The PDK used here is IHP SG13G2 with a modified .lib file: the timing, capacitance and power values were changed, while the .lef, .gds and wire RC files are unchanged. All results below are for the modified .lib, and differ from what the original PDK gives.

File: src/rtl/axis_packet_fifo.sv
// AXI-Stream packet FIFO: first-word fall-through, per-packet accounting.
// Define AXIS_PKT_FIFO_STORE_FWD_EN to hold output until a whole packet is stored.
module axis_packet_fifo #(
  parameter int TDATA_WIDTH = 32,
  parameter int DEPTH       = 16
) (
  input  logic                       aclk,
  input  logic                       areset,
  input  logic [TDATA_WIDTH-1:0]     s_axis_tdata,
  input  logic [TDATA_WIDTH/8-1:0]   s_axis_tkeep,
  input  logic                       s_axis_tvalid,
  input  logic                       s_axis_tlast,
  output logic                       s_axis_tready,
  output logic [TDATA_WIDTH-1:0]     m_axis_tdata,
  output logic [TDATA_WIDTH/8-1:0]   m_axis_tkeep,
  output logic                       m_axis_tvalid,
  output logic                       m_axis_tlast,
  input  logic                       m_axis_tready,
  output logic [$clog2(DEPTH):0]     occupancy,
  output logic [$clog2(DEPTH):0]     pkt_count,
  output logic                       full,
  output logic                       empty
);

  localparam int AW = $clog2(DEPTH);
  localparam int KW = TDATA_WIDTH / 8;
  localparam int EW = TDATA_WIDTH + KW + 1;
  localparam logic [AW:0] ONE = {{AW{1'b0}}, 1'b1};

  typedef struct packed {
    logic                   last;
    logic [KW-1:0]          keep;
    logic [TDATA_WIDTH-1:0] data;
  } entry_t;

  entry_t      mem_q [DEPTH];
  entry_t      head;

  logic [AW:0] wr_ptr_q, wr_ptr_d;
  logic [AW:0] rd_ptr_q, rd_ptr_d;
  logic [AW:0] pkt_cnt_q, pkt_cnt_d;
  logic        live_q;
  logic        push, pop;
  logic        release_ok;

  assign full  = (wr_ptr_q[AW] != rd_ptr_q[AW]) &&
                 (wr_ptr_q[AW-1:0] == rd_ptr_q[AW-1:0]);
  assign empty = (wr_ptr_q == rd_ptr_q);

  // live_q keeps the slave side closed until the first edge out of reset
  assign s_axis_tready = live_q & ~full;

  assign push = s_axis_tvalid & s_axis_tready;
  assign pop  = m_axis_tvalid & m_axis_tready;

  assign head         = mem_q[rd_ptr_q[AW-1:0]];
  assign m_axis_tdata = head.data;
  assign m_axis_tkeep = head.keep;
  assign m_axis_tlast = head.last;

  assign m_axis_tvalid = ~empty & release_ok;

  assign occupancy = wr_ptr_q - rd_ptr_q;
  assign pkt_count = pkt_cnt_q;

`ifdef AXIS_PKT_FIFO_STORE_FWD_EN
  logic in_pkt_q, in_pkt_d;

  // A full FIFO releases anyway so an oversized packet cannot stall;
  // once a packet starts leaving it drains through to its tlast.
  assign release_ok = (pkt_cnt_q != '0) | full | in_pkt_q;

  // Track whether the head packet has already begun output
  always_comb begin
    in_pkt_d = in_pkt_q;
    if (pop) in_pkt_d = ~m_axis_tlast;
  end

  // Head-packet release state
  always_ff @(posedge aclk or posedge areset) begin
    if (areset) in_pkt_q <= 1'b0;
    else        in_pkt_q <= in_pkt_d;
  end
`else
  assign release_ok = 1'b1;
`endif

  // Pointer and packet-count next state
  always_comb begin
    wr_ptr_d  = wr_ptr_q;
    rd_ptr_d  = rd_ptr_q;
    pkt_cnt_d = pkt_cnt_q;
    if (push) wr_ptr_d = wr_ptr_q + ONE;
    if (pop)  rd_ptr_d = rd_ptr_q + ONE;
    unique case ({push & s_axis_tlast, pop & m_axis_tlast})
      2'b10:   pkt_cnt_d = pkt_cnt_q + ONE;
      2'b01:   pkt_cnt_d = pkt_cnt_q - ONE;
      default: pkt_cnt_d = pkt_cnt_q;
    endcase
  end

  // Control state registers
  always_ff @(posedge aclk or posedge areset) begin
    if (areset) begin
      wr_ptr_q  <= '0;
      rd_ptr_q  <= '0;
      pkt_cnt_q <= '0;
      live_q    <= 1'b0;
    end else begin
      wr_ptr_q  <= wr_ptr_d;
      rd_ptr_q  <= rd_ptr_d;
      pkt_cnt_q <= pkt_cnt_d;
      live_q    <= 1'b1;
    end
  end

  // Storage write; contents are left as-is across reset
  always_ff @(posedge aclk) begin
    if (push) begin
      mem_q[wr_ptr_q[AW-1:0]] <= {s_axis_tlast, s_axis_tkeep, s_axis_tdata};
    end
  end

endmodule

File: config.mk
export PLATFORM = ihp-sg13g2
export DESIGN_NAME = axis_packet_fifo
export DESIGN_NICKNAME = d
export VERILOG_FILES = /design/src/rtl/axis_packet_fifo.sv
export SDC_FILE = /design/constraint.sdc
export NUM_CORES = 1
export LEC_CHECK = 0
export ABC_AREA = 1
export BUFFER_PORTS_ARGS = -buffer_cell sg13g2_buf_2
export CORE_ASPECT_RATIO = 0.6
export CORE_UTILIZATION = 50
export DETAILED_ROUTE_END_ITERATION = 10
export GPL_ROUTABILITY_DRIVEN = 0
export LIB_FILES = /design/modified/sg13g2_stdcell_typ_1p20V_25C.lib
export PLACE_DENSITY = 0.69
export SLEW_MARGIN = 30
export SYNTH_ARGS = -nofsm -noshare
export SYNTH_HDL_FRONTEND = slang
export SYNTH_SLANG_ARGS = --single-unit
File: constraint.sdc
create_clock -name aclk -period 1.35 [get_ports aclk]
set_clock_uncertainty 0.05 [all_clocks]
set_input_delay 0.3375 -clock aclk [delete_from_list [all_inputs] [get_ports aclk]]
set_output_delay 0.3375 -clock aclk [all_outputs]
set_load 0.02 [all_outputs]
File: ihp-sg13g2_excerpts/config.mk
# Excerpt of ihp-sg13g2/config.mk
# A value set with ?= is a default, which the design's own settings replace.
export DONT_USE_CELLS += \
sg13g2_lgcp_1 \
sg13g2_sighold \
sg13g2_slgcp_1 \
sg13g2_dfrbp_2
export IO_PLACER_V ?= Metal2
export IO_PLACER_H ?= Metal3
export MIN_ROUTING_LAYER    ?= Metal2
export MAX_ROUTING_LAYER    ?= Metal5
File: ihp-sg13g2_excerpts/tech.lef
# Excerpt of ihp-sg13g2/lef/sg13g2_tech.lef
LAYER Metal1
  TYPE ROUTING ;
  DIRECTION HORIZONTAL ;
  PITCH 0.42 ;
  WIDTH 0.16 ;
END Metal1
LAYER Metal2
  TYPE ROUTING ;
  DIRECTION VERTICAL ;
  PITCH 0.48 ;
  WIDTH 0.20 ;
END Metal2
LAYER Metal3
  TYPE ROUTING ;
  DIRECTION HORIZONTAL ;
  PITCH 0.42 ;
  WIDTH 0.20 ;
END Metal3
LAYER Metal4
  TYPE ROUTING ;
  DIRECTION VERTICAL ;
  PITCH 0.48 ;
  WIDTH 0.20 ;
END Metal4
LAYER Metal5
  TYPE ROUTING ;
  DIRECTION HORIZONTAL ;
  PITCH 0.42 ;
  WIDTH 0.20 ;
END Metal5
# Excerpt of ihp-sg13g2/lef/sg13g2_stdcell.lef
SITE CoreSite
  CLASS CORE ;
  SIZE 0.48 BY 3.78 ;
END CoreSite
File: ihp-sg13g2_excerpts/setRC.tcl
# Excerpt of ihp-sg13g2/setRC.tcl
# Resistance in kohm and capacitance in pF, per um of wire. Final timing uses extracted values instead.
set_layer_rc -layer Metal2 -resistance 2.53519E-03 -capacitance 1.69121E-04
set_layer_rc -layer Metal3 -resistance 1.54329E-03 -capacitance 1.82832E-04
set_layer_rc -layer Metal4 -resistance 6.31424E-04 -capacitance 1.66454E-04
set_layer_rc -layer Metal5 -resistance 6.84051E-04 -capacitance 8.57431E-05
set_wire_rc -signal -resistance 2.07259E-03 -capacitance 1.73072E-04
set_wire_rc -clock -resistance 2.48603E-03 -capacitance 1.44812E-04
File: ihp-sg13g2_excerpts/modified/cells.lib
/* modified .lib (not the original values) */
/* An excerpt, not the whole library; the values are the modified ones that the flow read. Cells:
   for some kinds of gate, the type with the most total area after synthesis (run 1). Some cells of
   the worst setup path after layout (run 1) are included. Delay tables are given for some arcs of
   that path, cut to the rows and columns near its slews and loads. Further tables are examples,
   with their first few index points only. Everything else is left out. */
/* /design/modified/sg13g2_stdcell_typ_1p20V_25C.lib (modified) */
library (sg13g2_stdcell_typ_1p20V_25C) {
  delay_model : table_lookup;
  capacitive_load_unit (1,pf);
  leakage_power_unit : "1pW";
  time_unit : "1ns";
  voltage_unit : "1V";
  input_threshold_pct_fall : 50;
  input_threshold_pct_rise : 50;
  nom_voltage : 1.2;
  output_threshold_pct_fall : 50;
  output_threshold_pct_rise : 50;
  slew_lower_threshold_pct_fall : 20;
  slew_lower_threshold_pct_rise : 20;
  slew_upper_threshold_pct_fall : 80;
  slew_upper_threshold_pct_rise : 80;
  power_lut_template (POWER_7x7ds1) {
    variable_1 : input_transition_time;
    variable_2 : total_output_net_capacitance;
  }
  lu_table_template (TIMING_DELAY_7x7ds1) {
    variable_1 : input_net_transition;
    variable_2 : total_output_net_capacitance;
  }
  power_lut_template (passive_POWER_7x1ds1) {
    variable_1 : input_transition_time;
  }
  cell (sg13g2_a21oi_1) {
    area : 9.072;
    cell_leakage_power : 62.9624;
    pin (Y) {
      direction : "output";
      function : "!((A1*A2)+B1)";
      timing () {
        related_pin : "A1";
        timing_sense : negative_unate;
        timing_type : combinational;
        cell_rise (TIMING_DELAY_7x7ds1) {
          index_1 ("0.0186, 0.0966, 0.174");
          index_2 ("0.001, 0.0234");
          values ( \
            "0.0314298, 0.119731", \
            "0.048674, 0.141479", \
            "0.0581135, 0.159763" \
          );
        }
      }
    }
    pin (A1) {
      direction : "input";
      capacitance : 0.00283308;
    }
    pin (A2) {
      direction : "input";
      capacitance : 0.00286652;
    }
    pin (B1) {
      direction : "input";
      capacitance : 0.00270559;
    }
  }
  cell (sg13g2_buf_16) {
    area : 45.36;
    cell_leakage_power : 623.426;
    pin (X) {
      direction : "output";
      function : "A";
    }
    pin (A) {
      direction : "input";
      capacitance : 0.0172204;
    }
  }
  cell (sg13g2_buf_2) {
    area : 9.072;
    pin (X) {
      direction : "output";
      function : "A";
      timing () {
        related_pin : "A";
        timing_sense : positive_unate;
        timing_type : combinational;
        cell_rise (TIMING_DELAY_7x7ds1) {
          index_1 ("0.174, 0.3294");
          index_2 ("0.001, 0.0468");
          values ( \
            "0.108314, 0.175195", \
            "0.140569, 0.21134" \
          );
        }
      }
    }
    pin (A) {
      direction : "input";
      capacitance : 0.00264545;
    }
  }
  cell (sg13g2_dfrbpq_1) {
    area : 48.9888;
    cell_leakage_power : 336.941;
    pin (Q) {
      direction : "output";
      function : "IQ";
    }
    pin (CLK) {
      direction : "input";
      capacitance : 0.00202187;
      internal_power () {
        rise_power (passive_POWER_7x1ds1) {
          index_1 ("0.0186, 0.0966");
          values ( \
            "0.0215413, 0.020788" \
          );
        }
      }
    }
    pin (D) {
      direction : "input";
      capacitance : 0.00103632;
    }
    pin (RESET_B) {
      direction : "input";
      capacitance : 0.00371326;
    }
    ff (IQ,IQN) {
      clear : "RESET_B'";
      clocked_on : "CLK";
      next_state : "D";
    }
  }
  cell (sg13g2_dfrbpq_2) {
    area : 50.8032;
    pin (Q) {
      direction : "output";
      function : "IQ";
      timing () {
        related_pin : "CLK";
        timing_sense : non_unate;
        timing_type : rising_edge;
        cell_rise (TIMING_DELAY_7x7ds1) {
          index_1 ("0.0186, 0.0966");
          index_2 ("0.001, 0.0468");
          values ( \
            "0.16078, 0.229675", \
            "0.196827, 0.265714" \
          );
        }
      }
    }
    pin (CLK) {
      direction : "input";
      capacitance : 0.00202871;
    }
    pin (D) {
      direction : "input";
      capacitance : 0.00103899;
    }
    pin (RESET_B) {
      direction : "input";
      capacitance : 0.00374543;
    }
    ff (IQ,IQN) {
      clear : "RESET_B'";
      clocked_on : "CLK";
      next_state : "D";
    }
  }
  cell (sg13g2_inv_1) {
    area : 5.4432;
    cell_leakage_power : 38.432;
    pin (Y) {
      direction : "output";
      function : "!(A)";
    }
    pin (A) {
      direction : "input";
      capacitance : 0.00235131;
    }
  }
  cell (sg13g2_inv_8) {
    area : 18.144;
    pin (Y) {
      direction : "output";
      function : "!(A)";
      timing () {
        related_pin : "A";
        timing_sense : negative_unate;
        timing_type : combinational;
        cell_fall (TIMING_DELAY_7x7ds1) {
          index_1 ("0.0186, 0.0966, 0.174");
          index_2 ("0.001, 0.1872, 0.312");
          values ( \
            "0.0108372, 0.0491738, 0.0728593", \
            "0.0211377, 0.0801625, 0.106025", \
            "0.0263294, 0.103246, 0.133657" \
          );
        }
      }
    }
    pin (A) {
      direction : "input";
      capacitance : 0.0184096;
    }
  }
  cell (sg13g2_nand2_1) {
    area : 7.2576;
    cell_leakage_power : 38.9979;
    pin (Y) {
      direction : "output";
      function : "!(A*B)";
      internal_power () {
        related_pin : "B";
        rise_power (POWER_7x7ds1) {
          index_1 ("0.0186, 0.0966, 0.174");
          index_2 ("0.001, 0.0234, 0.039");
          values ( \
            "0.00341431, 0.00367255, 0.00362935", \
            "0.00314729, 0.00343428, 0.00344337", \
            "0.00335092, 0.00332634, 0.00339129" \
          );
        }
      }
    }
    pin (A) {
      direction : "input";
      capacitance : 0.00285707;
    }
    pin (B) {
      direction : "input";
      capacitance : 0.00294834;
    }
  }
  cell (sg13g2_nand3_1) {
    area : 9.072;
    pin (Y) {
      direction : "output";
      function : "!(A*B*C)";
      timing () {
        related_pin : "B";
        timing_sense : negative_unate;
        timing_type : combinational;
        cell_rise (TIMING_DELAY_7x7ds1) {
          index_1 ("0.0186, 0.0966");
          index_2 ("0.001, 0.0234");
          values ( \
            "0.0162455, 0.0512024", \
            "0.0313759, 0.0750327" \
          );
        }
      }
    }
    pin (A) {
      direction : "input";
      capacitance : 0.00285097;
    }
    pin (B) {
      direction : "input";
      capacitance : 0.0029794;
    }
    pin (C) {
      direction : "input";
      capacitance : 0.00294938;
    }
  }
  cell (sg13g2_nor2_1) {
    area : 7.2576;
    cell_leakage_power : 33.9986;
    pin (Y) {
      direction : "output";
      function : "!(A+B)";
    }
    pin (A) {
      direction : "input";
      capacitance : 0.00255417;
    }
    pin (B) {
      direction : "input";
      capacitance : 0.00245201;
    }
  }
  cell (sg13g2_nor2_2) {
    area : 10.8864;
    pin (Y) {
      direction : "output";
      function : "!(A+B)";
      timing () {
        related_pin : "A";
        timing_sense : negative_unate;
        timing_type : combinational;
        cell_rise (TIMING_DELAY_7x7ds1) {
          index_1 ("0.0186, 0.0966, 0.174");
          index_2 ("0.0234, 0.039");
          values ( \
            "0.0796523, 0.11367", \
            "0.102674, 0.137288", \
            "0.120548, 0.157181" \
          );
        }
      }
    }
    pin (A) {
      direction : "input";
      capacitance : 0.00487479;
    }
    pin (B) {
      direction : "input";
      capacitance : 0.00470763;
    }
  }
  cell (sg13g2_o21ai_1) {
    area : 9.072;
    cell_leakage_power : 56.988;
    pin (Y) {
      direction : "output";
      function : "!((A1+A2)*B1)";
      timing () {
        related_pin : "A2";
        timing_sense : negative_unate;
        timing_type : combinational;
        cell_fall (TIMING_DELAY_7x7ds1) {
          index_1 ("0.0186, 0.0966");
          index_2 ("0.001, 0.0234");
          values ( \
            "0.0357834, 0.121642", \
            "0.0569347, 0.153554" \
          );
        }
      }
      internal_power () {
        related_pin : "B1";
        rise_power (POWER_7x7ds1) {
          index_1 ("0.0186, 0.0966");
          index_2 ("0.001, 0.0234, 0.039");
          values ( \
            "0.00195054, 0.00254204, 0.00253326", \
            "0.0017739, 0.00227019, 0.00231508" \
          );
        }
      }
    }
    pin (A1) {
      direction : "input";
      capacitance : 0.00313554;
    }
    pin (A2) {
      direction : "input";
      capacitance : 0.00310676;
    }
    pin (B1) {
      direction : "input";
      capacitance : 0.00298496;
    }
  }
  cell (sg13g2_tiehi) {
    area : 7.2576;
    cell_leakage_power : 49.9368;
    pin (L_HI) {
      direction : "output";
      function : "1";
    }
  }
  cell (sg13g2_xnor2_1) {
    area : 14.5152;
    cell_leakage_power : 155.814;
    pin (Y) {
      direction : "output";
      function : "!(A^B)";
      timing () {
        related_pin : "A";
        timing_sense : non_unate;
        timing_type : combinational;
        cell_rise (TIMING_DELAY_7x7ds1) {
          index_1 ("0.0186, 0.0966");
          index_2 ("0.001, 0.0234");
          values ( \
            "0.0326377, 0.111849", \
            "0.0491627, 0.13115" \
          );
        }
      }
    }
    pin (A) {
      direction : "input";
      capacitance : 0.00477852;
    }
    pin (B) {
      direction : "input";
      capacitance : 0.00432506;
    }
  }
}
# results with the modified .lib
Word-level counts from Yosys, hierarchy flattened
Memory sizes are Yosys's and may differ from the RTL's.
Index checks and enable logic that the tools add are counted.
Widths: inputs -> output; s select.
- $add $sub $neg: 5
- eq/ne operators: 5
- multiplexer cells: 3
- bitwise logic cells: 7
- reductions and logical operators: 2
- operators with widths (kind ; number):
    $add 5x1->5 const B ; 3
    $pmux 5 s2 ; 1
    $and 1x1->1 ; 5
    $eq 5x5->1 ; 1
    $sub 5x1->5 const B ; 1
    $sub 5x5->5 ; 1
    $eq 4x4->1 ; 1
    $eq 2x1->1 const B ; 1
    $eq 2x2->1 const B ; 1
    $mux 1 ; 2
    $not 1->1 ; 2
    $reduce_bool 2->1 ; 1
    $logic_and 1x1->1 ; 1
    $ne 1x1->1 ; 1
- register bits: 16
- bits in writable memories: 592
- input bits: 41
- output and inout bits: 51
- word-level logic and storage cells: 27
- memories kept: 1
- memories (name ; depth ; width ; read ports ; clocked after memory_dff ; wr ports ; RTL line ; text):
    mem_q ; 16 ; 37 ; 1 ; 0 ; 1 ; 36 ; entry_t mem_q [DEPTH];

Logic depth before layout (Yosys ltp)
Gate-level depths: netlist (run 1).
- depth after elaboration: 8
- gate-level depth with buffers: 20
- mapped depth without buffers: 17

Worst setup path after synthesis (run 1)
OpenSTA, ideal clock, no wires.
- path kind: flip-flop to output port
- start: reg rd_ptr_q[1]
- end: out m_axis_tdata[23]
- arrival time: 798 ps
- required time: 962 ps
- setup slack: 164 ps
- cell stages (with the launch flop): 10
- path buffers: 3
- path through: dfrbpq_1 > buf_8 > inv_8 > nor2_2 > buf_8 > buf_1 > nand2_1 > nand3_1 > o21ai_1 > o21ai_1
- longest elaborated chain between the ends: 1
- ends and longest elaborated chain (element ; RTL line ; text):
    from (decl) ; 40 ; logic [AW:0] rd_ptr_q, rd_ptr_d;
    from (signal assigned) ; 111 ; rd_ptr_q <= rd_ptr_d;
    $mem_v2 16x37 ; n/a ;
    to (decl) ; 14 ; output logic [TDATA_WIDTH-1:0] m_axis_tdata,
No other way between the ends.

Worst setup path in the final report (run 1)
- start: reg rd_ptr_q[1]
- end: out m_axis_tdata[25]
The elaborated chain is that of the path after synthesis.

Use of the excerpt's cells after synthesis (run 1)
- cells by type (library cell ; number ; area (um2)):
    dfrbpq_1 ; 608 ; 29785.2
    nand2_1 ; 939 ; 6814.9
    o21ai_1 ; 624 ; 5660.9
    buf_16 ; 65 ; 2948.4
    nand3_1 ; 242 ; 2195.4
    inv_1 ; 61 ; 332.0
    xnor2_1 ; 21 ; 304.8
    buf_2 ; 28 ; 254.0
    a21oi_1 ; 11 ; 99.8
    inv_8 ; 2 ; 36.3
    nor2_1 ; 4 ; 29.0
    nor2_2 ; 2 ; 21.8
    tiehi ; 1 ; 7.3
    other types (13) ; 655 ; 7197.7
    all cells ; 3263 ; 55687.6

Slew, load and delay along the final worst setup path (run 1)
Loads are pin plus wire capacitance. Wire resistance can move a delay away from a plain table lookup.
- path kind: flip-flop to output port
- clock arrival at the launching flip-flop: 0.2943 ns
- arcs (library cell ; timing arc ; edge in and out ; input wire delay (ns) ; input slew (ns) ; fanout ; output load (pF) ; cell delay (ns)):
    dfrbpq_2 ; CLK to Q ; rise to rise ; 0.0000 ; 0.0211 ; 3 ; 0.0315 ; 0.2075
    inv_8 ; A to Y ; rise to fall ; 0.0006 ; 0.0718 ; 2 ; 0.0146 ; 0.0217
    nor2_2 ; A to Y ; fall to rise ; 0.0001 ; 0.0139 ; 2 ; 0.0239 ; 0.0793
    buf_8 ; A to X ; rise to rise ; 0.0003 ; 0.0869 ; 3 ; 0.0568 ; 0.1012
    buf_16 ; A to X ; rise to rise ; 0.0025 ; 0.0394 ; 7 ; 0.0714 ; 0.0730
    nand2_1 ; A to Y ; rise to fall ; 0.0017 ; 0.0289 ; 1 ; 0.0041 ; 0.0256
    nand3_1 ; B to Y ; fall to rise ; 0.0000 ; 0.0221 ; 1 ; 0.0066 ; 0.0257
    o21ai_1 ; A2 to Y ; rise to fall ; 0.0001 ; 0.0249 ; 1 ; 0.0052 ; 0.0538
    o21ai_1 ; A2 to Y ; fall to rise ; 0.0000 ; 0.0637 ; 1 ; 0.0279 ; 0.2432
    buf_2 ; A to X ; rise to rise ; 0.0015 ; 0.2718 ; 1 ; 0.0105 ; 0.1429
    buf_8 ; A to X ; rise to rise ; 0.0001 ; 0.0392 ; 1 ; 0.0231 ; 0.0684
- arrival time: 1.3440 ns
- required time: 0.9625 ns
- setup slack: -0.3815 ns

# results with the modified .lib
==> out/qor.txt, run 1 <==
Outcome - finished, violations left
Failing checks - fanout limit, setup timing
Starting Density - 50.3%
Fin nets - 4379
Largest net degree at the start of global routing - 17
Cell area power density - 1830 mW/mm^2
Critical Path Slowest Stage Cell - o21ai_1
FF/Latch Area - 0.0298 sq mm
Die height - 294 microns
Synthesized flop and latch total - 608
Most frequent cells in the layout - 897 x nand2_1, 624 x o21ai_1, 605 x dfrbpq_1, 593 x tiehi, 291 x nand2b_1
Critical path type - reg -> out
Area leader, netlist - dfrbpq_1
Slew @ Worst Pin - 272 ps
Fin. max-slew vios - 0
Routed len/inst - 28.1 microns
Area grow syn2layout - 24.6%
Crit path arrival time - 1340 ps
Top delay family on crit path - buffers and inverters
Design Area, Final - 0.0694 sq mm
Post-DP HPWL - 88900 microns
Total Power - 127 mW
Slew HR - 89.2%
CTS tree - done
Global-route wire length before repair - 180000 microns
Num CTS Buffers - 93
Final hold slack - 145 ps
Dpl ws - -456 ps
Tcrit/Tclk final - 128%
Antenna violations before repair - 0
Placed Instance Area - 0.0605 sq mm
Cells along the critical path - inv_8, nor2_2, buf_8, buf_16, nand2_1, nand3_1, o21ai_1, o21ai_1, buf_2, buf_8
Max_cap viols - 0
Later-pin clock latency in the skew report - 300 ps
Synth warnings - 1
DRT iter0 DRCs - 1204
Worst path buffer plus inverter count - 5
Routed Antenna Nets - 0
Routed Wire Length - 122000 microns
Die span in x - 466 microns
Layout cell share with drive strength beyond 1 - 15.1%
Library cells used by synthesis - 26
Remaining DRCs - 0
# IOs - 92
Critical Path Sink Type - output port
Type of origin of the critical path - register
Vias per cell - 5.71
Final Hold Vio Count - 0
Longest Clk Path Bufs - 3
CTS root buf - buf_16
Worst setup margin - -382 ps
H-tree levels - 4
Final Util - 62.7%
Syn Area/Cell - 17.1 sq um
Hold Crit Class - in -> reg
Commonest non-fill, non-tap cell in the layout - nand2_1
Mapped cell area - 0.0557 sq mm
Synth top area share - 53.5%
Clk pin slew, worst setup/hold paths - 20 ps
Fin crit period - 1730 ps
Lkg Pwr - 2360 nW
Fmax - 578 MHz
Vias - 24779
Worst vdd ir - 0.0600 V
Post-synthesis sequential area ratio - 53.5%
Grt total ovfl - 0
Clk sink count - 608
Core area - 0.111 sq mm
Taps Inserted - 0
Core Rows - 68
Cells after synthesis - 3263
IO buf count - 91
CP required - 960 ps
First-pass DRT Iterations - 5
N_diodes - 0
GRT Overall Usage - 11.2%
Max-fanout violation count - 1
Largest stage delay, worst path - 240 ps
Main area contributors after synthesis - dfrbpq_1 53%, nand2_1 12%, o21ai_1 10%
Die ar. - 0.137 sq mm
Area of the multi-input gates - 0.0196 sq mm
Vias in the first global route - 25234
Hold-fix buffers at CTS - 0
RSZ-0062 raised after global routing - true
Fillers - 5456
Setup violators final - 580
CP max FO - 7
synth_stat cells:
cell type,instances
a21o_1,2
a21oi_1,11
a21oi_2,1
buf_1,108
buf_16,65
buf_2,28
buf_4,24
buf_8,71
dfrbpq_1,608
inv_1,61
inv_2,4
inv_4,5
inv_8,2
nand2_1,939
nand2_2,11
nand2b_1,291
nand3_1,242
nand3b_1,2
nand4_1,131
nor2_1,4
nor2_2,2
nor2b_1,3
o21ai_1,624
tiehi,1
xnor2_1,21
xor2_1,2
layer usage:
metal	wire, microns	vias to the layer above	GRT usage, %
Metal1	-	12846	-
Metal2	58900	11478	24.3
Metal3	60400	449	20.7
Metal4	2470	6	0.00616
Metal5	162	-	0.0199
metrics by stage:
step	cells	setup TNS [ps]
final	4340	-33160
after global routing	4340	-68880
after CTS	4315	-16120
after detailed placement	4187	-11660
after global placement	4180	-834
after floorplan	3855	0
path summary, 6_finish.rpt:
path | cells after the start | from | slack, ps | endpoint
max | 10 | rd_ptr_q[1] | -380 | m_axis_tdata[25]
min | 3 | s_axis_tvalid | 150 | wr_ptr_q[0]
max reg2reg | 20 | rd_ptr_q[1] | -120 | mem_q[8][20]
min reg2reg | 2 | pkt_count[4] | 190 | pkt_count[4]
max in group asynchronous | 3 | areset | 740 | rd_ptr_q[1]
min in group asynchronous | 2 | areset | 260 | pkt_count[3]
sequential cells by signal (all words and copies together), names as in the netlist:
register and cells:
live_q 1, pkt_count 5, mem_q 592, wr_ptr_q 5
rd_ptr_q 5
worst min-delay path, cell delays in order:
cell     delay (ps)
buf_2            60
nand2_2          30
xnor2_1          30
power breakdown:
part           internal, mW  switching (mW)
Sequential             68.2            2.79
Clock                  15.7            4.99
Combinational          22.2            13.3
Total                   106            21.0
cell type report:
type	count	share of cell area, %
flip-flops and latches	608	42.9
repair buffers	684	15.5
clock buffers	97	6.34
tie cells	593	6.20
inverters	72	0.714
multi-input cells	2286	28.3
cell families after synthesis:
logic type	after synthesis	share of synthesized area, %
AO/OA/AOI/OAI	638	10.4
XOR/XNOR	23	0.600
buffers and inverters	368	11.6
flip-flops	608	53.5
other	1	0.0130
AND/OR/NAND/NOR	1625	23.9
timing repair:
item                                    4_1_cts  5_1_grt
endpoints found under the setup margin      107      593
setup buffers                                34       30
pin swaps                                    49       74
endpoints found under the hold margin         0        0
gates resized for setup                     295      202
Note: power is estimated with default switching activity, not from simulation.
==> run 2, diff against run 1 <==
--- a/config.mk
+++ b/config.mk
@@ -7,12 +7,13 @@
 export LEC_CHECK = 0
 export ABC_AREA = 1
 export BUFFER_PORTS_ARGS = -buffer_cell sg13g2_buf_2
+export CAP_MARGIN = 5
 export CORE_ASPECT_RATIO = 0.6
 export CORE_UTILIZATION = 50
 export DETAILED_ROUTE_END_ITERATION = 10
 export GPL_ROUTABILITY_DRIVEN = 0
 export LIB_FILES = /design/modified/sg13g2_stdcell_typ_1p20V_25C.lib
-export PLACE_DENSITY = 0.69
+export PLACE_DENSITY = 0.77
 export SLEW_MARGIN = 30
 export SYNTH_ARGS = -nofsm -noshare
 export SYNTH_HDL_FRONTEND = slang
# results with the modified .lib
==> out/qor.txt, run 2 (same netlist as run 1, synthesis figures left out) <==
Outcome - finished, violations left
Failing checks - fanout limit, setup timing
Hold-fix buffers at CTS - 0
Num CTS Buffers - 93
Layout cell share with drive strength beyond 1 - 14.6%
CP max FO - 8
IO buf count - 91
Vias in the first global route - 25338
Placed Cells - 4180
Die ar. - 0.137 sq mm
Largest net degree at the start of global routing - 17
Routed Wire Length - 126000 microns
Critical path type - reg -> out
Final hold slack - 151 ps
RSZ-0062 raised after global routing - true
# IOs - 92
Final Hold Vio Count - 0
Fin nets - 4376
Vias - 25591
Routed Antenna Nets - 0
Fin. max-slew vios - 0
Total Power - 126 mW
Hold Crit Class - in -> reg
Cell area power density - 1840 mW/mm^2
Vias per cell - 5.90
Crit path arrival time - 1310 ps
GRT Overall Usage - 11.4%
Area grow syn2layout - 23.0%
Crit Reg-Reg Endpoint - mem_q[3][10]
Grt total ovfl - 0
Max-fanout violation count - 1
Global-route wire length before repair - 183000 microns
Post-DP HPWL - 92000 microns
H-tree levels - 4
Type of origin of the critical path - register
Max_cap viols - 0
Commonest non-fill, non-tap cell in the layout - nand2_1
Most frequent cells in the layout - 896 x nand2_1, 624 x o21ai_1, 606 x dfrbpq_1, 593 x tiehi, 291 x nand2b_1
Tcrit/Tclk final - 126%
Slew @ Worst Pin - 291 ps
CTS tree - done
Worst setup margin - -350 ps
Core area - 0.111 sq mm
Fillers - 5329
Starting Density - 50.3%
Worst vdd ir - 0.0450 V
Fin crit period - 1700 ps
Clk sink count - 608
Flop2flop setup slack - -170 ps
Longest Clk Path Bufs - 3
Fmax - 588 MHz
Final Non-Filler Cells - 4337
Routed len/inst - 29.0 microns
DRT iter0 DRCs - 1816
Clk pin slew, worst setup/hold paths - 20 ps
Remaining DRCs - 0
Die span in x - 466 microns
Number of flip-flops in the largest register - 592
Setup violators final - 617
End point of the critical path - m_axis_tdata[26]
CP required - 960 ps
Critical Path Sink Type - output port
CTS root buf - buf_16
Taps Inserted - 0
Antenna violations before repair - 0
R2R depth - 19
Die height - 294 microns
N_diodes - 0
Core Rows - 68
First-pass DRT Iterations - 5
Lkg Pwr - 2430 nW
Slew HR - 88.4%
Reg-to-reg startpoint - rd_ptr_q[1]
Worst Setup SP - rd_ptr_q[0]
Later-pin clock latency in the skew report - 300 ps
[run 2: cell count changes in the layout (fill, tap and decap cells not counted), sizes merged]
cell,delta
buf,-3
[run 2: how the worst min path moves through the flow]
| stage | from | to | slack (ps) | cells after the start |
|---|---|---|---|---|
| after floorplan | rd_ptr_q[4] | rd_ptr_q[4] | 180 | 1 |
| after global placement | rd_ptr_q[4] | rd_ptr_q[4] | 190 | 1 |
| after detailed placement | rd_ptr_q[4] | rd_ptr_q[4] | 190 | 1 |
| after CTS | m_axis_tready | rd_ptr_q[0] | 100 | 3 |
| after global routing | m_axis_tready | rd_ptr_q[0] | 120 | 3 |
| final | m_axis_tready | rd_ptr_q[0] | 150 | 3 |
[run 2: repair_timing]
item                       4_1_cts  5_1_grt
gates cloned                     0        0
pin swaps                       25       41
setup buffers                   26       39
gates resized for setup        220      208
setup endpoints to repair       76      573
[run 2: per-stage QoR]
stage                     utilization, %  cell area (sq um)  setup TNS, ps  setup slack (ps)
final                               61.9              68500         -57940              -350
after global placement              54.7              60500           -134             -57.2
after global routing                61.9              68500         -92080              -456
after CTS                           60.3              66700         -11800              -384
after detailed placement            54.7              60500          -1850              -152
after floorplan                        -              60000              0               164
[run 2: layer usage]
layer	GRT usage, %	vias up	wire length [microns]
Metal5	0.122	-	534
Metal4	0.308	34	5910
Metal3	20.5	930	60200
Metal2	25.1	11787	59200
Metal1	-	12840	-
[run 2: worst max-delay path, cell delays in order, from the launching register on]
cell      delay, ps
dfrbpq_2        180
buf_8            80
nor2_2          110
buf_8           120
buf_2            80
buf_8            70
nand2_1          30
nand4_1          30
o21ai_1          60
o21ai_1         110
buf_4           130
[run 2: layout make-up]
cell class              instances  area (sq um)  share of cell area (%)
clock buffers                  97          4400                    6.42
repair buffers                681          9890                    14.4
tie cells                     593          4300                    6.28
multi-input cells            2286         19600                    28.7
inverters                      72           475                   0.694
flip-flops and latches        608         29800                    43.5
[run 2: report_power, final]
part	total (mW)	switching (mW)	internal [mW]
Clock	20.7	4.99	15.7
Combinational	34.5	13.7	20.8
Sequential	71.0	2.76	68.2
Total	126	21.4	105
==> run 3, diff against run 2 <==
--- a/config.mk
+++ b/config.mk
@@ -5,8 +5,7 @@
 export SDC_FILE = /design/constraint.sdc
 export NUM_CORES = 1
 export LEC_CHECK = 0
-export ABC_AREA = 1
-export BUFFER_PORTS_ARGS = -buffer_cell sg13g2_buf_2
+export BUFFER_PORTS_ARGS = -buffer_cell sg13g2_buf_4
 export CAP_MARGIN = 5
 export CORE_ASPECT_RATIO = 0.6
 export CORE_UTILIZATION = 50
# results with the modified .lib
==> out/qor.txt, run 3 <==
Die ar. - 0.127 sq mm
FF/Latch Area - 0.0298 sq mm
DRT iter0 DRCs - 578
Synth warnings - 1
Max_cap viols - 0
CTS root buf - buf_16
Metal3 WL - 44400 microns
H-tree levels - 4
R2R depth - 10
Final hold slack - 130 ps
Library cells used by synthesis - 28
Number of flip-flops in the largest register - 592
Vias - 15747
Synth top area share - 58.3%
Most frequent cells in the layout - 605 x dfrbpq_1, 599 x mux2_1, 593 x tiehi, 183 x mux4_1, 133 x buf_1
GRT Overall Usage - 9.51%
Later-pin clock latency in the skew report - 290 ps
Lkg Pwr - 2340 nW
Num CTS Buffers - 93
Routed Wire Length - 94200 microns
N_diodes - 0
Longest Clk Path Bufs - 3
Post-DP HPWL - 68300 microns
Die span in x - 448 microns
Main area contributors after synthesis - dfrbpq_1 58%, mux2_1 21%, mux4_1 14%
Core Rows - 65
Syn Area/Cell - 30.2 sq um
Type of origin of the critical path - register
Routed Antenna Nets - 0
Dominant cell by count in the synthesized netlist - dfrbpq_1
CTS tree - done
Slew HR - 91.8%
Failing checks - fanout limit, setup timing
Vias per cell - 6.10
Antenna violations before repair - 0
Critical Path Sink Type - output port
Hold Crit Class - in -> reg
Worst vdd ir - 0.0239 V
Largest net degree at the start of global routing - 17
Fmax - 667 MHz
CP max FO - 8
TNS Setup - -4720 ps
Cell mode on critical path - buf_16
Flop2flop setup slack - 10 ps
Fin crit period - 1500 ps
Fillers - 4303
RSZ-0062 raised after global routing - true
Area of the multi-input gates - 0.0189 sq mm
Layout cell share with drive strength beyond 1 - 14.8%
Placed Instance Area - 0.0578 sq mm
Taps Inserted - 0
Cell area power density - 1870 mW/mm^2
Routed len/inst - 36.5 microns
Fin nets - 2621
Area leader, netlist - dfrbpq_1
Synthesized flop and latch total - 608
Worst setup margin - -150 ps
Metal4 wire length - 921 microns
Clk pin slew, worst setup/hold paths - 20 ps
Vias in the first global route - 17637
CP required - 960 ps
Synth Flop Type - dfrbpq_1
Metal2 WL - 48800 microns
Grt total ovfl - 0
IO buf count - 91
# IOs - 92
Slew @ Worst Pin - 205 ps
Core area - 0.101 sq mm
Min-Delay Path Depth - 2
Top Metal Used - Metal4
Tcrit/Tclk final - 111%
First-pass DRT Iterations - 4
Area grow syn2layout - 25.0%
Remaining DRCs - 0
Max-fanout violation count - 1
Mapped cell area - 0.0511 sq mm
Die height - 283 microns
Outcome - finished, violations left
Post-synthesis sequential area ratio - 58.3%
Hold-fix buffers at CTS - 0
Critical path type - reg -> out
Cells after synthesis - 1693
Starting Density - 50.5%
Global-route wire length before repair - 140000 microns
Critical Path Slowest Stage Cell - dfrbpq_2
Cells along the critical path - buf_16, buf_16, buf_16, mux4_1, mux4_1, buf_8
Largest stage delay, worst path - 210 ps
Design Area, Final - 0.0639 sq mm
Clk sink count - 608
Post-synth top cells - 608 x dfrbpq_1, 599 x mux2_1, 183 x mux4_1, 122 x buf_1, 44 x buf_8
Setup violators final - 42
Dpl ws - 4.35 ps
Crit path arrival time - 1110 ps
Fin. max-slew vios - 0
Final Hold Vio Count - 0
Commonest non-fill, non-tap cell in the layout - dfrbpq_1
run 3: changes by cell type after synthesis, sizes merged, moves of 4 or more:
cell / change
a21oi: -7
buf: -98
inv: -65
mux2: +599
mux4: +183
nand2: -931
nand2b: -289
nand3: -235
nand4: -124
nor2: +4
nor3: +5
o21ai: -621
xnor2: -4
xor2: +5
run 3: logic make-up after synthesis:
| group | count (synthesis) | synth area share, % |
|---|---|---|
| xor+xnor | 24 | 0.682 |
| buf+inv | 205 | 4.86 |
| other cells | 1 | 0.0142 |
| flops | 608 | 58.3 |
| mux | 782 | 34.9 |
| compound gates | 8 | 0.153 |
| simple gates | 65 | 1.11 |
run 3: path summary, 6_finish.rpt:
kind | start | endpoint
worst max register to register | rd_ptr_q[1] | mem_q[1][21]
min in group asynchronous | areset | pkt_count[0]
worst min-delay path | s_axis_tdata[6] | mem_q[12][6]
max in group asynchronous | areset | rd_ptr_q[0]
worst min register to register | pkt_count[4] | pkt_count[4]
worst max-delay path | rd_ptr_q[0] | m_axis_tdata[11]
run 3: power by group:
| group | switching, mW | total [mW] | internal (mW) |
|---|---|---|---|
| Sequential | 2.90 | 72.0 | 69.1 |
| Combinational | 8.06 | 26.9 | 18.8 |
| Clock | 4.87 | 20.6 | 15.7 |
run 3: metrics by stage:
stage / util (%) / cells / power (mW)
finish: 63.1 / 2582 / 119
global route: 63.1 / 2582 / 122
CTS: 62.5 / 2563 / 119
detailed placement: 57.1 / 2449 / 96.4
global placement: 57.1 / 2449 / 95.7
floorplan: - / 2285 / 87.9
run 3: critical path, delay by kind of cell (launching register included):
family / cells / cell delay [ps]
multiplexers: 2 / 260
buffers and inverters: 4 / 340
flip-flops: 1 / 210
run 3: per-layer routing:
| layer | up-vias | track usage [%] |
|---|---|---|
| Metal1 | 8115 | - |
| Metal2 | 7495 | 21.8 |
| Metal3 | 137 | 16.7 |
| Metal4 | 0 | 0.0132 |
| Metal5 | - | 0 |
run 3: cell type report:
class | count | area share, %
inverters | 7 | 0.0596
multi-input cells | 879 | 29.6
repair buffers | 398 | 10.1
tie cells | 593 | 6.74
clock buffers | 97 | 6.89
flip-flops and latches | 608 | 46.6
run 3: timing repair:
action / CTS / global route
setup buffers: 17 / 24
setup endpoints to repair: 44 / 291
pin swaps: 7 / 8
gates resized for setup: 92 / 59
gates cloned: 0 / 0
